This design was run with modified .lib files in place of the original ASAP7 PDK's. Gate delays, capacitances and power were changed (see the excerpt below), so these are not the results of the original ASAP7. The PDK's .lef, .gds and wire RC files are unchanged.

===== config.mk =====
export PLATFORM = asap7
export DESIGN_NAME = wb_cmd_master
export DESIGN_NICKNAME = d
export VERILOG_FILES = /design/src/rtl/wb_cmd_master_pkg.sv /design/src/rtl/wb_cmd_master_timeout.sv /design/src/rtl/wb_cmd_master.sv
export SDC_FILE = /design/constraint.sdc
export NUM_CORES = 1
export LEC_CHECK = 0
export ABC_CLOCK_PERIOD_IN_PS = 845
export BUFFER_PORTS_ARGS = -buffer_cell BUFx2_ASAP7_75t_R
export CAP_MARGIN = 20
export CORE_MARGIN = 0.75
export CORE_UTILIZATION = 49
export CORNER = TC
export CTS_BUF_LIST = BUFx4_ASAP7_75t_R BUFx8_ASAP7_75t_R
export DETAILED_ROUTE_END_ITERATION = 12
export PLACE_DENSITY = 0.87
export SYNTH_ARGS = -nofsm -noshare
export SYNTH_HDL_FRONTEND = slang
export SYNTH_SLANG_ARGS = --single-unit
export TC_NLDM_LIB_FILES = /design/modified/asap7sc7p5t_AO_RVT_TT_nldm_211120.lib /design/modified/asap7sc7p5t_INVBUF_RVT_TT_nldm_220122.lib /design/modified/asap7sc7p5t_OA_RVT_TT_nldm_211120.lib /design/modified/asap7sc7p5t_SIMPLE_RVT_TT_nldm_211120.lib /design/modified/asap7sc7p5t_SEQ_RVT_TT_nldm_220123.lib

===== constraint.sdc =====
# times in ps, capacitances in fF
create_clock -name wb_clk_i -period 845 [get_ports wb_clk_i]
set_input_delay 126.75 -clock wb_clk_i [delete_from_list [all_inputs] [get_ports wb_clk_i]]
set_output_delay 126.75 -clock wb_clk_i [all_outputs]
set_load 5 [all_outputs]

===== src/rtl/wb_cmd_master_pkg.sv =====
// Shared definitions for the Wishbone command master.
// State encodings and the default timeout read-back value.
package wb_cmd_master_pkg;

    typedef enum logic [1:0] {
        ST_IDLE = 2'd0,
        ST_BUS  = 2'd1,
        ST_RESP = 2'd2
    } state_e;

    localparam logic [31:0] ERR_DATA_DEFAULT = 32'hDEADBEEF;

    localparam int CNT_W = 16;

endpackage


===== src/rtl/wb_cmd_master_timeout.sv =====
// Bus-cycle watchdog: counts stalled cycles and flags the last allowed one.
// expired is high while the count sits at LIMIT-1.
module wb_timeout_ctr
    import wb_cmd_master_pkg::*;
#(
    parameter int LIMIT = 255
) (
    input  logic clk_i,
    input  logic rst_i,
    input  logic clr,
    input  logic en,
    output logic expired
);

    localparam logic [CNT_W-1:0] LAST = CNT_W'(LIMIT - 1);

    logic [CNT_W-1:0] cnt_q;
    logic [CNT_W-1:0] cnt_d;

    always_comb begin
        cnt_d = cnt_q;
        if (clr) begin
            cnt_d = '0;
        end else if (en) begin
            cnt_d = cnt_q + 1'b1;
        end
    end

    always_ff @(posedge clk_i or posedge rst_i) begin
        if (rst_i) begin
            cnt_q <= '0;
        end else begin
            cnt_q <= cnt_d;
        end
    end

    assign expired = (cnt_q == LAST);

endmodule


===== src/rtl/wb_cmd_master.sv =====
// Single-outstanding command to Wishbone classic bridge with timeout.
// One command in, one bus cycle, one response out.
module wb_cmd_master
    import wb_cmd_master_pkg::*;
#(
    parameter int          TIMEOUT  = 255,
    parameter logic [31:0] ERR_DATA = ERR_DATA_DEFAULT
) (
    input  logic        wb_clk_i,
    input  logic        wb_rst_i,
    input  logic        cmd_valid_i,
    output logic        cmd_ready_o,
    input  logic        cmd_we_i,
    input  logic [31:0] cmd_adr_i,
    input  logic [31:0] cmd_dat_i,
    input  logic [3:0]  cmd_sel_i,
    output logic        rsp_valid_o,
    input  logic        rsp_ready_i,
    output logic [31:0] rsp_dat_o,
    output logic        rsp_err_o,
    output logic        wbm_cyc_o,
    output logic        wbm_stb_o,
    output logic        wbm_we_o,
    output logic [3:0]  wbm_sel_o,
    output logic [31:0] wbm_adr_o,
    output logic [31:0] wbm_dat_o,
    input  logic        wbm_ack_i,
    input  logic [31:0] wbm_dat_i,
    output logic        busy_o
);

    state_e      state_q, state_d;
    logic        cyc_q, cyc_d;
    logic        we_q, we_d;
    logic [3:0]  sel_q, sel_d;
    logic [31:0] adr_q, adr_d;
    logic [31:0] dat_q, dat_d;
    logic [31:0] rdat_q, rdat_d;
    logic        err_q, err_d;

    logic accept;
    logic in_bus;
    logic expired;

    assign in_bus = (state_q == ST_BUS);
    assign accept = (state_q == ST_IDLE) && cmd_valid_i;

    wb_timeout_ctr #(
        .LIMIT (TIMEOUT)
    ) u_tmo (
        .clk_i   (wb_clk_i),
        .rst_i   (wb_rst_i),
        .clr     (accept),
        .en      (in_bus && !wbm_ack_i),
        .expired (expired)
    );

    always_comb begin
        state_d = state_q;
        we_d    = we_q;
        sel_d   = sel_q;
        adr_d   = adr_q;
        dat_d   = dat_q;
        rdat_d  = rdat_q;
        err_d   = err_q;
        unique case (state_q)
            ST_IDLE: begin
                if (cmd_valid_i) begin
                    we_d    = cmd_we_i;
                    sel_d   = cmd_sel_i;
                    adr_d   = cmd_adr_i;
                    dat_d   = cmd_dat_i;
                    state_d = ST_BUS;
                end
            end
            ST_BUS: begin
                // A late ack beats the watchdog.
                if (wbm_ack_i) begin
                    rdat_d  = we_q ? 32'h0 : wbm_dat_i;
                    err_d   = 1'b0;
                    state_d = ST_RESP;
                end else if (expired) begin
                    rdat_d  = ERR_DATA;
                    err_d   = 1'b1;
                    state_d = ST_RESP;
                end
            end
            ST_RESP: begin
                if (rsp_ready_i) begin
                    state_d = ST_IDLE;
                end
            end
            default: begin
                state_d = ST_IDLE;
            end
        endcase
        cyc_d = (state_d == ST_BUS);
    end

    always_ff @(posedge wb_clk_i or posedge wb_rst_i) begin
        if (wb_rst_i) begin
            state_q <= ST_IDLE;
            cyc_q   <= 1'b0;
            we_q    <= 1'b0;
            sel_q   <= '0;
            adr_q   <= '0;
            dat_q   <= '0;
            rdat_q  <= '0;
            err_q   <= 1'b0;
        end else begin
            state_q <= state_d;
            cyc_q   <= cyc_d;
            we_q    <= we_d;
            sel_q   <= sel_d;
            adr_q   <= adr_d;
            dat_q   <= dat_d;
            rdat_q  <= rdat_d;
            err_q   <= err_d;
        end
    end

    assign cmd_ready_o = (state_q == ST_IDLE) && !wb_rst_i;
    assign rsp_valid_o = (state_q == ST_RESP);
    assign rsp_dat_o   = rdat_q;
    assign rsp_err_o   = err_q;
    assign wbm_cyc_o   = cyc_q;
    assign wbm_stb_o   = cyc_q;
    assign wbm_we_o    = we_q;
    assign wbm_sel_o   = sel_q;
    assign wbm_adr_o   = adr_q;
    assign wbm_dat_o   = dat_q;
    assign busy_o      = (state_q != ST_IDLE);

endmodule

===== asap7_excerpts/config.mk =====
# Excerpt of asap7/config.mk
# The design's config.mk overrides what is set with ?=.
export DONT_USE_CELLS          = *x1p*_ASAP7* *xp*_ASAP7*
export DONT_USE_CELLS          += SDF* ICG*
export PLACE_DENSITY ?= 0.60
export MIN_ROUTING_LAYER       ?= M2
export MIN_CLK_ROUTING_LAYER   ?= M4
export MAX_ROUTING_LAYER       ?= M7

===== asap7_excerpts/tech.lef =====
# Excerpt of asap7/lef/asap7_tech_1x_201209.lef
LAYER M1
  TYPE ROUTING ;
  DIRECTION VERTICAL ;
  PITCH 0.036 ;
  WIDTH 0.018 ;
END M1
LAYER M2
  TYPE ROUTING ;
  DIRECTION HORIZONTAL ;
  WIDTH 0.018 ;
  PITCH 0.045 0.036 ;
END M2
LAYER M3
  TYPE ROUTING ;
  DIRECTION VERTICAL ;
  PITCH 0.036 ;
  WIDTH 0.018 ;
END M3
LAYER M4
  TYPE ROUTING ;
  DIRECTION HORIZONTAL ;
  PITCH 0.048 ;
  WIDTH 0.024 ;
END M4
LAYER M5
  TYPE ROUTING ;
  DIRECTION VERTICAL ;
  PITCH 0.048 ;
  WIDTH 0.024 ;
END M5
LAYER M6
  TYPE ROUTING ;
  DIRECTION HORIZONTAL ;
  PITCH 0.064 ;
  WIDTH 0.032 ;
END M6
LAYER M7
  TYPE ROUTING ;
  DIRECTION VERTICAL ;
  PITCH 0.064 ;
  WIDTH 0.032 ;
  TYPE ROUTING ;
  DIRECTION VERTICAL ;
END M7
# Excerpt of asap7/lef/asap7sc7p5t_28_R_1x_220121a.lef
SITE asap7sc7p5t
  CLASS CORE ;
  SIZE 0.054 BY 0.270 ;
END asap7sc7p5t

===== asap7_excerpts/setRC.tcl =====
# Excerpt of asap7/setRC.tcl
# Resistance in kohm and capacitance in fF, per um of wire. Final timing uses extracted values instead.
set_layer_rc -layer M2 -resistance 4.62311E-02 -capacitance 1.84542E-01
set_layer_rc -layer M3 -resistance 3.63251E-02 -capacitance 1.53955E-01
set_layer_rc -layer M4 -resistance 2.03083E-02 -capacitance 1.89434E-01
set_layer_rc -layer M5 -resistance 1.93005E-02 -capacitance 1.71593E-01
set_layer_rc -layer M6 -resistance 1.18619E-02 -capacitance 1.76146E-01
set_layer_rc -layer M7 -resistance 1.25311E-02 -capacitance 1.47030E-01
set_wire_rc -signal -resistance 3.23151E-02 -capacitance 1.73323E-01
set_wire_rc -clock -resistance 5.13971E-02 -capacitance 1.44549E-01

===== asap7_excerpts/modified/cells.lib =====
/* Modified .lib (not the original ASAP7 values) */
/* Excerpt of the modified library that the flow read. Cells: for some kinds of gate, the type with
   the most total area after synthesis. It also covers part of the worst setup path after synthesis.
   Some of that path's arcs have their delay table, with only the index points near the path's slews
   and loads. Further tables are examples, with their first few index points only. Units and nominal
   conditions, the same in each file, are given once. Everything else is left out. */
/* /design/modified/asap7sc7p5t_AO_RVT_TT_nldm_211120.lib (modified) */
library (asap7sc7p5t_AO_RVT_TT_nldm_211120) {
  delay_model : table_lookup;
  capacitive_load_unit (1,ff);
  leakage_power_unit : "1pW";
  time_unit : "1ps";
  voltage_unit : "1V";
  input_threshold_pct_fall : 50;
  input_threshold_pct_rise : 50;
  nom_voltage : 0.7;
  output_threshold_pct_fall : 50;
  output_threshold_pct_rise : 50;
  slew_lower_threshold_pct_fall : 10;
  slew_lower_threshold_pct_rise : 10;
  slew_upper_threshold_pct_fall : 90;
  slew_upper_threshold_pct_rise : 90;
  lu_table_template (delay_template_7x7_x1) {
    variable_1 : input_net_transition;
    variable_2 : total_output_net_capacitance;
  }
  cell (AOI22x1_ASAP7_75t_R) {
    area : 0.1458;
    leakage_power () {
      value : 151.654;
    }
    pin (Y) {
      direction : output;
      function : "(!A1 * !B1) + (!A1 * !B2) + (!A2 * !B1) + (!A2 * !B2)";
      timing () {
        related_pin : "A1";
        timing_sense : negative_unate;
        timing_type : combinational;
        cell_rise (delay_template_7x7_x1) {
          index_1 ("5, 10");
          index_2 ("0.72, 1.44, 2.88");
          values ( \
            "10.6016, 13.167, 18.2161", \
            "11.9857, 14.4888, 19.5513" \
          );
        }
      }
    }
    pin (A1) {
      direction : input;
      capacitance : 1.1141;
    }
    pin (A2) {
      direction : input;
      capacitance : 1.25369;
    }
    pin (B1) {
      direction : input;
      capacitance : 1.01655;
    }
    pin (B2) {
      direction : input;
      capacitance : 1.1662;
    }
  }
}
/* /design/modified/asap7sc7p5t_INVBUF_RVT_TT_nldm_220122.lib (modified) */
library (asap7sc7p5t_INVBUF_RVT_TT_nldm_211120) {
  lu_table_template (delay_template_7x7_x1) {
    variable_1 : input_net_transition;
    variable_2 : total_output_net_capacitance;
  }
  cell (BUFx2_ASAP7_75t_R) {
    area : 0.0729;
    leakage_power () {
      value : 221.01;
    }
    pin (Y) {
      direction : output;
      function : "A";
      timing () {
        related_pin : "A";
        timing_sense : positive_unate;
        timing_type : combinational;
        cell_rise (delay_template_7x7_x1) {
          index_1 ("5, 10");
          index_2 ("1.44, 2.88");
          values ( \
            "17.6533, 21.1095", \
            "19.5063, 22.89" \
          );
        }
      }
    }
    pin (A) {
      direction : input;
      capacitance : 0.625106;
    }
  }
  cell (INVx1_ASAP7_75t_R) {
    area : 0.04374;
    leakage_power () {
      value : 50.1356;
    }
    pin (Y) {
      direction : output;
      function : "!A";
      timing () {
        related_pin : "A";
        timing_sense : negative_unate;
        timing_type : combinational;
        cell_rise (delay_template_7x7_x1) {
          index_1 ("5, 10");
          index_2 ("23.04, 46.08");
          values ( \
            "107.446, 210", \
            "109.355, 211.904" \
          );
        }
      }
    }
    pin (A) {
      direction : input;
      capacitance : 0.917493;
    }
  }
}
/* /design/modified/asap7sc7p5t_OA_RVT_TT_nldm_211120.lib (modified) */
library (asap7sc7p5t_OA_RVT_TT_nldm_211120) {
  lu_table_template (delay_template_7x7_x1) {
    variable_1 : input_net_transition;
    variable_2 : total_output_net_capacitance;
  }
  power_lut_template (power_template_7x7_x1) {
    variable_1 : input_transition_time;
    variable_2 : total_output_net_capacitance;
  }
  cell (OA21x2_ASAP7_75t_R) {
    area : 0.10206;
    leakage_power () {
      value : 188.491;
    }
    pin (Y) {
      direction : output;
      function : "(A1 * B) + (A2 * B)";
      timing () {
        related_pin : "A1";
        timing_sense : positive_unate;
        timing_type : combinational;
        cell_rise (delay_template_7x7_x1) {
          index_1 ("5, 10");
          index_2 ("1.44, 2.88, 5.76");
          values ( \
            "15.3555, 18.0403, 22.7002", \
            "16.4627, 19.1456, 23.7998" \
          );
        }
      }
      internal_power () {
        related_pin : "B";
        when : "(!A1 * A2)";
        rise_power (power_template_7x7_x1) {
          index_1 ("5, 10");
          index_2 ("1.44, 2.88, 5.76");
          values ( \
            "0.152752, 0.160134, 0.167623", \
            "0.149496, 0.156655, 0.164336" \
          );
        }
      }
    }
    pin (A1) {
      direction : input;
      capacitance : 0.604606;
    }
    pin (A2) {
      direction : input;
      capacitance : 0.637531;
    }
    pin (B) {
      direction : input;
      capacitance : 0.624193;
    }
  }
}
/* /design/modified/asap7sc7p5t_SIMPLE_RVT_TT_nldm_211120.lib (modified) */
library (asap7sc7p5t_SIMPLE_RVT_TT_nldm_211120) {
  lu_table_template (delay_template_7x7_x1) {
    variable_1 : input_net_transition;
    variable_2 : total_output_net_capacitance;
  }
  power_lut_template (power_template_7x7_x1) {
    variable_1 : input_transition_time;
    variable_2 : total_output_net_capacitance;
  }
  cell (AND2x2_ASAP7_75t_R) {
    area : 0.08748;
    leakage_power () {
      value : 256.134;
    }
    pin (Y) {
      direction : output;
      function : "(A * B)";
      timing () {
        related_pin : "A";
        timing_sense : positive_unate;
        timing_type : combinational;
        cell_rise (delay_template_7x7_x1) {
          index_1 ("160, 320");
          index_2 ("1.44, 2.88, 5.76");
          values ( \
            "37.0319, 40.7408, 46.845", \
            "45.1322, 49.2166, 55.6655" \
          );
        }
      }
    }
    pin (A) {
      direction : input;
      capacitance : 0.65249;
    }
    pin (B) {
      direction : input;
      capacitance : 0.710535;
    }
  }
  cell (NAND2x1_ASAP7_75t_R) {
    area : 0.08748;
    leakage_power () {
      value : 107.658;
    }
    pin (Y) {
      direction : output;
      function : "(!A) + (!B)";
      timing () {
        related_pin : "A";
        timing_sense : negative_unate;
        timing_type : combinational;
        cell_rise (delay_template_7x7_x1) {
          index_1 ("5, 10, 20");
          index_2 ("0.72, 1.44");
          values ( \
            "10.6884, 13.7415", \
            "12.4553, 15.6086", \
            "16.2232, 19.3171" \
          );
        }
      }
    }
    pin (A) {
      direction : input;
      capacitance : 1.18822;
    }
    pin (B) {
      direction : input;
      capacitance : 1.1884;
    }
  }
  cell (NOR2x1_ASAP7_75t_R) {
    area : 0.08748;
    leakage_power () {
      value : 73.8565;
    }
    pin (Y) {
      direction : output;
      function : "(!A * !B)";
      timing () {
        related_pin : "A";
        timing_sense : negative_unate;
        timing_type : combinational;
        cell_rise (delay_template_7x7_x1) {
          index_1 ("5, 10");
          index_2 ("0.72, 1.44, 2.88");
          values ( \
            "7.02708, 9.15136, 13.3362", \
            "8.16553, 10.3066, 14.5132" \
          );
        }
      }
    }
    pin (A) {
      direction : input;
      capacitance : 1.17159;
    }
    pin (B) {
      direction : input;
      capacitance : 1.1901;
    }
  }
  cell (OR2x2_ASAP7_75t_R) {
    area : 0.08748;
    leakage_power () {
      value : 265.829;
    }
    pin (Y) {
      direction : output;
      function : "(A) + (B)";
      timing () {
        related_pin : "A";
        timing_sense : positive_unate;
        timing_type : combinational;
        cell_rise (delay_template_7x7_x1) {
          index_1 ("5, 10");
          index_2 ("1.44, 2.88, 5.76");
          values ( \
            "13.4569, 15.9106, 20.3001", \
            "14.74, 17.2053, 21.5968" \
          );
        }
      }
      internal_power () {
        related_pin : "B";
        rise_power (power_template_7x7_x1) {
          index_1 ("5, 10, 20");
          index_2 ("1.44, 2.88, 5.76");
          values ( \
            "0.179778, 0.188945, 0.197498", \
            "0.175692, 0.184791, 0.193685", \
            "0.16691, 0.173412, 0.180077" \
          );
        }
      }
    }
    pin (A) {
      direction : input;
      capacitance : 0.506717;
    }
    pin (B) {
      direction : input;
      capacitance : 0.520764;
    }
  }
  cell (TIEHIx1_ASAP7_75t_R) {
    area : 0.04374;
    leakage_power () {
      value : 1.50815;
    }
    pin (H) {
      direction : output;
      function : "1";
    }
  }
  cell (XNOR2x2_ASAP7_75t_R) {
    area : 0.16038;
    leakage_power () {
      value : 198.691;
    }
    pin (Y) {
      direction : output;
      function : "(A * B) + (!A * !B)";
      timing () {
        related_pin : "A";
        timing_sense : positive_unate;
        timing_type : combinational;
        when : "B";
        cell_rise (delay_template_7x7_x1) {
          index_1 ("5, 10, 20");
          index_2 ("1.44, 2.88");
          values ( \
            "24.3551, 28.4654", \
            "25.6392, 29.7489", \
            "28.1395, 32.2357" \
          );
        }
      }
    }
    pin (A) {
      direction : input;
      capacitance : 1.46871;
    }
    pin (B) {
      direction : input;
      capacitance : 1.41993;
    }
  }
}
/* /design/modified/asap7sc7p5t_SEQ_RVT_TT_nldm_220123.lib (modified) */
library (asap7sc7p5t_SEQ_RVT_TT_nldm_220123) {
  lu_table_template (delay_template_7x7) {
    variable_1 : input_net_transition;
    variable_2 : total_output_net_capacitance;
  }
  power_lut_template (passive_power_template_7x1) {
    variable_1 : input_transition_time;
  }
  cell (DFFASRHQNx1_ASAP7_75t_R) {
    area : 0.37908;
    leakage_power () {
      value : 539.598;
    }
    pin (QN) {
      direction : output;
      function : "IQN";
      timing () {
        related_pin : "CLK";
        timing_sense : non_unate;
        timing_type : rising_edge;
        cell_rise (delay_template_7x7) {
          index_1 ("5, 10");
          index_2 ("0.72, 1.44, 2.88");
          values ( \
            "63.5946, 70.026, 80.602", \
            "65.7333, 72.1625, 82.7457" \
          );
        }
      }
    }
    pin (CLK) {
      direction : input;
      capacitance : 0.675833;
      internal_power () {
        when : "(!D * !RESETN * !SETN * !QN)";
        rise_power (passive_power_template_7x1) {
          index_1 ("5, 10");
          values ( \
            "0.256333, 0.253544" \
          );
        }
      }
    }
    pin (D) {
      direction : input;
      capacitance : 0.820051;
    }
    pin (RESETN) {
      direction : input;
      capacitance : 1.08009;
    }
    pin (SETN) {
      direction : input;
      capacitance : 1.576;
    }
    ff (IQN,IQNN) {
      clear : "!SETN";
      clocked_on : "CLK";
      next_state : "!D";
      preset : "!RESETN";
    }
  }
}

# results with the modified .lib
# Use of the excerpt's cells after synthesis
synth_cells_by_type:
  columns: ["lib_cell", "count", "area_um2"]
  rows:
  - ["DFFASRHQNx1", 120, 45.490]
  - ["OA21x2", 95, 9.696]
  - ["OR2x2", 72, 6.299]
  - ["INVx1", 115, 5.030]
  - ["NAND2x1", 50, 4.374]
  - ["AOI22x1", 24, 3.499]
  - ["BUFx2", 25, 1.822]
  - ["NOR2x1", 10, 0.875]
  - ["AND2x2", 7, 0.612]
  - ["XNOR2x2", 1, 0.160]
  - ["TIEHIx1", 1, 0.044]
  - ["types not in the excerpt (23)", 94, 10.643]
  - ["total", 614, 88.544]

# Cell delays on the worst setup path before layout
# Ideal clock, no wire load.
synth_launch:
  path_kind: "input to output"
  port_arrival_ps: 126.8
synth_path_arcs:
  columns: ["lib_cell", "arc", "edge_in_out", "input_transition_ps", "fanout", "load_cap_fF", "cell_delay_ps"]
  rows:
  - ["INVx1", "A to Y", "fall to rise", 0.0, 121, 130.26, 582.8]
  - ["AND2x2", "A to Y", "rise to rise", 1281.5, 1, 5.00, 106.4]
synth_capture:
  arrival_ps: 816.0
  required_time_ps: 718.2
  slack_ps: -97.7

# results with the modified .lib
==> summary.txt <==
Run status
  • Status: finished clean

STA
  • Final Slew Violations: 0
  • Worst slew pin tran: 267 ps
  • Setup TNS: 0 ps
  • Layout Skew: 5.23 ps
  • Crit path time final: roughly 430 ps
  • WHS: ~61 ps
  • Share of the clock period used by the worst path: just over 50%
  • Slew headroom: between 10% and 20%
  • Peak Freq: 2310 MHz
  • Final setup vio count: 0
  • Unrepaired setup endpoints after global routing: no
  • Final count of hold timing violations: 0

Die
  • Vert. Die Dim: between 10 and 15 um
  • I/O Pins: roughly 210
  • # rows: just under 50
  • Chip width: 14.9 um
  • Starting Density: between 40% and 50%
  • Core area: 177 um2
  • Die area: 223 um2

Place
  • Post-DP HPWL: approximately 1300 um
  • Dpl cells: roughly 1000
  • Placed inst area: roughly 110 um2
  • PortBufs: between 200 and 250
  • Routability cong.: between 0.5 and 0.6

Worst setup path
  • Most used cell, CP: AND2x2
  • Critical Path RT: ~720 ps
  • CP arrival: just over 300 ps
  • CP Cell Sequence: AND2x2, AND2x2, BUFx2
  • Crit path largest cell delay: 125 ps
  • RR Startpoint: state_q[0]
  • CP max FO: 7
  • Startpoint types: flop
  • Crit-path slowest cell: DFFASRHQNx1
  • Setup slack, reg-to-reg: 419 ps
  • Critical Path End Type: output pin
  • Crit path from: state_q[0]
  • Crit path kind: flop to output pin

Global routing
  • Global route overflow: 0
  • Pin count of the biggest net entering global routing: 76
  • First-pass GRT wire length: 2920 um
  • Vias in the first global route: slightly above 6000
  • GRT Total Usage: about a tenth

Finish
  • Antenna Cells: 0
  • Multi-input logic area: roughly 35 um2
  • Layout net count: around 1000
  • Syn-to-layout area delta: 28.8%
  • Filler Cell Count: about 890
  • Layout cell share with drive strength beyond 1: 46.5%
  • Area occupied by registers: between 40 and 50 um2
  • Design area: between 100 and 150 um2
  • Post-Layout Cell Count: roughly 1000

Clock network
  • Post-CTS Setup Bufs: 0
  • H-tree Lvls: 4
  • Post-CTS sizing: 0
  • CTS clk-pin slew, worst paths: between 15 and 20 ps
  • CTS tree: done
  • TritonCTS buffer count: 17
  • Clock latency at the later pin of the worst-skew pair: 85 ps
  • CTS Buffer Depth: 2
  • Hold Buf Count CTS: 0
  • CTS Sinks: 120
  • Root Driver: BUFx4

Drt
  • Final wirelength: between 1500 and 2000 um
  • Wire length per cell: roughly 1.8 um
  • Detail Route Antenna Nets: 0
  • DR iter-0 viols: roughly 160
  • # DRC: 0
  • Vias per cell: ~6.4
  • Via count: roughly 6700
  • 1st-pass router iterations: 4

Synthesis
  • Ys flop type: DFFASRHQNx1
  • Post-synth top area share: between 50% and 60%
  • Post-synth ARST share: 100%
  • Post-Syn Area per Cell: ~0.14 um2
  • Cells after synthesis: 614
  • Mapped Area: approximately 90 um2
  • Post-synth top area cell: DFFASRHQNx1
  • Post-synthesis sequential area ratio: around 51%
  • Synth area leaders: DFFASRHQNx1, OA21x2, OR2x2, INVx1, NAND2x1
  • Seq cells post-synth: 120
  • Ys Warns: 1
  • Netlist cell types: 34

Power
  • Cell Pwr Density: roughly 8000 nW/um2
  • Leakage: about 120 nW
  • Total power: between 0.0009 and 0.001 W
  • Peak supply drop: 0.00237 V

Hold path
  • Min-delay worst type: primary input to async pin

Run
  • MaxCap Viol Count: 0
## metal layers
layer / wire length (um) / global-route usage, % / part of all wire [%] / vias to the layer above
M7: 0 / 0 / 0 / -
M6: 0 / 0 / 0 / 0
M5: 88 / 3.73 / 4.8 / 2
M4: 281 / 5.71 / 15 / 110
M3: 835 / 18.1 / 46 / 542
M2: 629 / 22.1 / 34 / 3567
M1: - / - / - / 2482
## Yosys cell counts (8+ instances only)
| cell | instances |
|---|---|
| NOR2x1 | 10 |
| OA21x2 | 95 |
| INVx1 | 115 |
| BUFx2 | 25 |
| BUFx3 | 8 |
| NAND2x1 | 50 |
| AOI22x1 | 24 |
| AO32x1 | 9 |
| OR2x2 | 72 |
| AO21x1 | 16 |
| DFFASRHQNx1 | 120 |
| OR3x1 | 9 |
## sequential cells by signal (all words and copies together), names as in the netlist
| register | cells |
|---|---|
| wbm_we_o | 1 |
| wbm_adr_o | 32 |
| u_tmo.cnt_q | 16 |
| wbm_sel_o | 4 |
| rsp_err_o | 1 |
| wbm_dat_o | 32 |
| state_q | 2 |
| rsp_dat_o | 32 |
## stage by stage
stage                     setup slack [ps]  utilization (%)
after floorplan                        227                -
after global placement                 412             61.9
after detailed placement               413             61.9
after CTS                              411             64.4
after global routing                   403             64.4
final                                  412             64.4
## area by class of cell
type	instances	area share (%)
tie	120	4.60
inverter	118	4.63
tap	98	2.51
clock buffer	20	3.01
clock inverter	12	0.793
sequential	120	39.9
timing repair buffer	218	14.0
multi-input combinational	339	30.5
## worst paths after layout
check / to / cells past startpoint
setup / recovery: cmd_ready_o / 3
hold / removal: wbm_adr_o[26] / 2
setup reg to reg: wbm_dat_o[29] / 4
hold reg to reg: rsp_err_o / 1
max in group asynchronous: rsp_dat_o[16] / 3
min in group wb_clk_i: wbm_adr_o[12] / 3
## worst max-delay path, delay by kind of cell, from the launching register on
kind | cells | cell delay, ps
buffers and inverters | 1 | 29
flip-flops | 1 | 125
AND/OR/NAND/NOR | 2 | 65
## logic make-up after synthesis
family	after synthesis	share of synthesized area, %
compound gates	159	20.5
xor+xnor	1	0.181
buf+inv	154	9.24
flops	120	51.4
simple gates	179	18.6
other cells	1	0.0494
## where the power goes
part | internal [W] | switching [W] | leakage, nW | total, W
clock | 0.0000526 | 0.0000903 | 8.49 | 0.000143
sequential | 0.000252 | 0.0000522 | 39.7 | 0.000304
combinational | 0.000162 | 0.000316 | 70.7 | 0.000479
total | 0.000467 | 0.000459 | 119 | 0.000926
## layout by cell type, fill, tap and decap left out, types with 2 or more instances in the layout
cell and n:
INVx4 3, AND2x2 7, BUFx8 19, NAND3x1 2
INVx2 6, BUFx2 212, NOR2x1 10, AO32x1 9
AO21x1 16, AND3x1 7, TIEHIx1 120, AOI211x1 3
AOI21x1 5, INVx3 5, AND5x1 2, OR3x1 9
INVx1 114, OA21x2 95, AOI22x1 24, OR4x1 6
BUFx3 6, AND3x2 4, DFFASRHQNx1 120, NOR3x1 4
OR2x2 72, AO31x2 4, NAND2x1 50, AND4x1 3
Note: power is estimated with default switching activity, not from simulation.
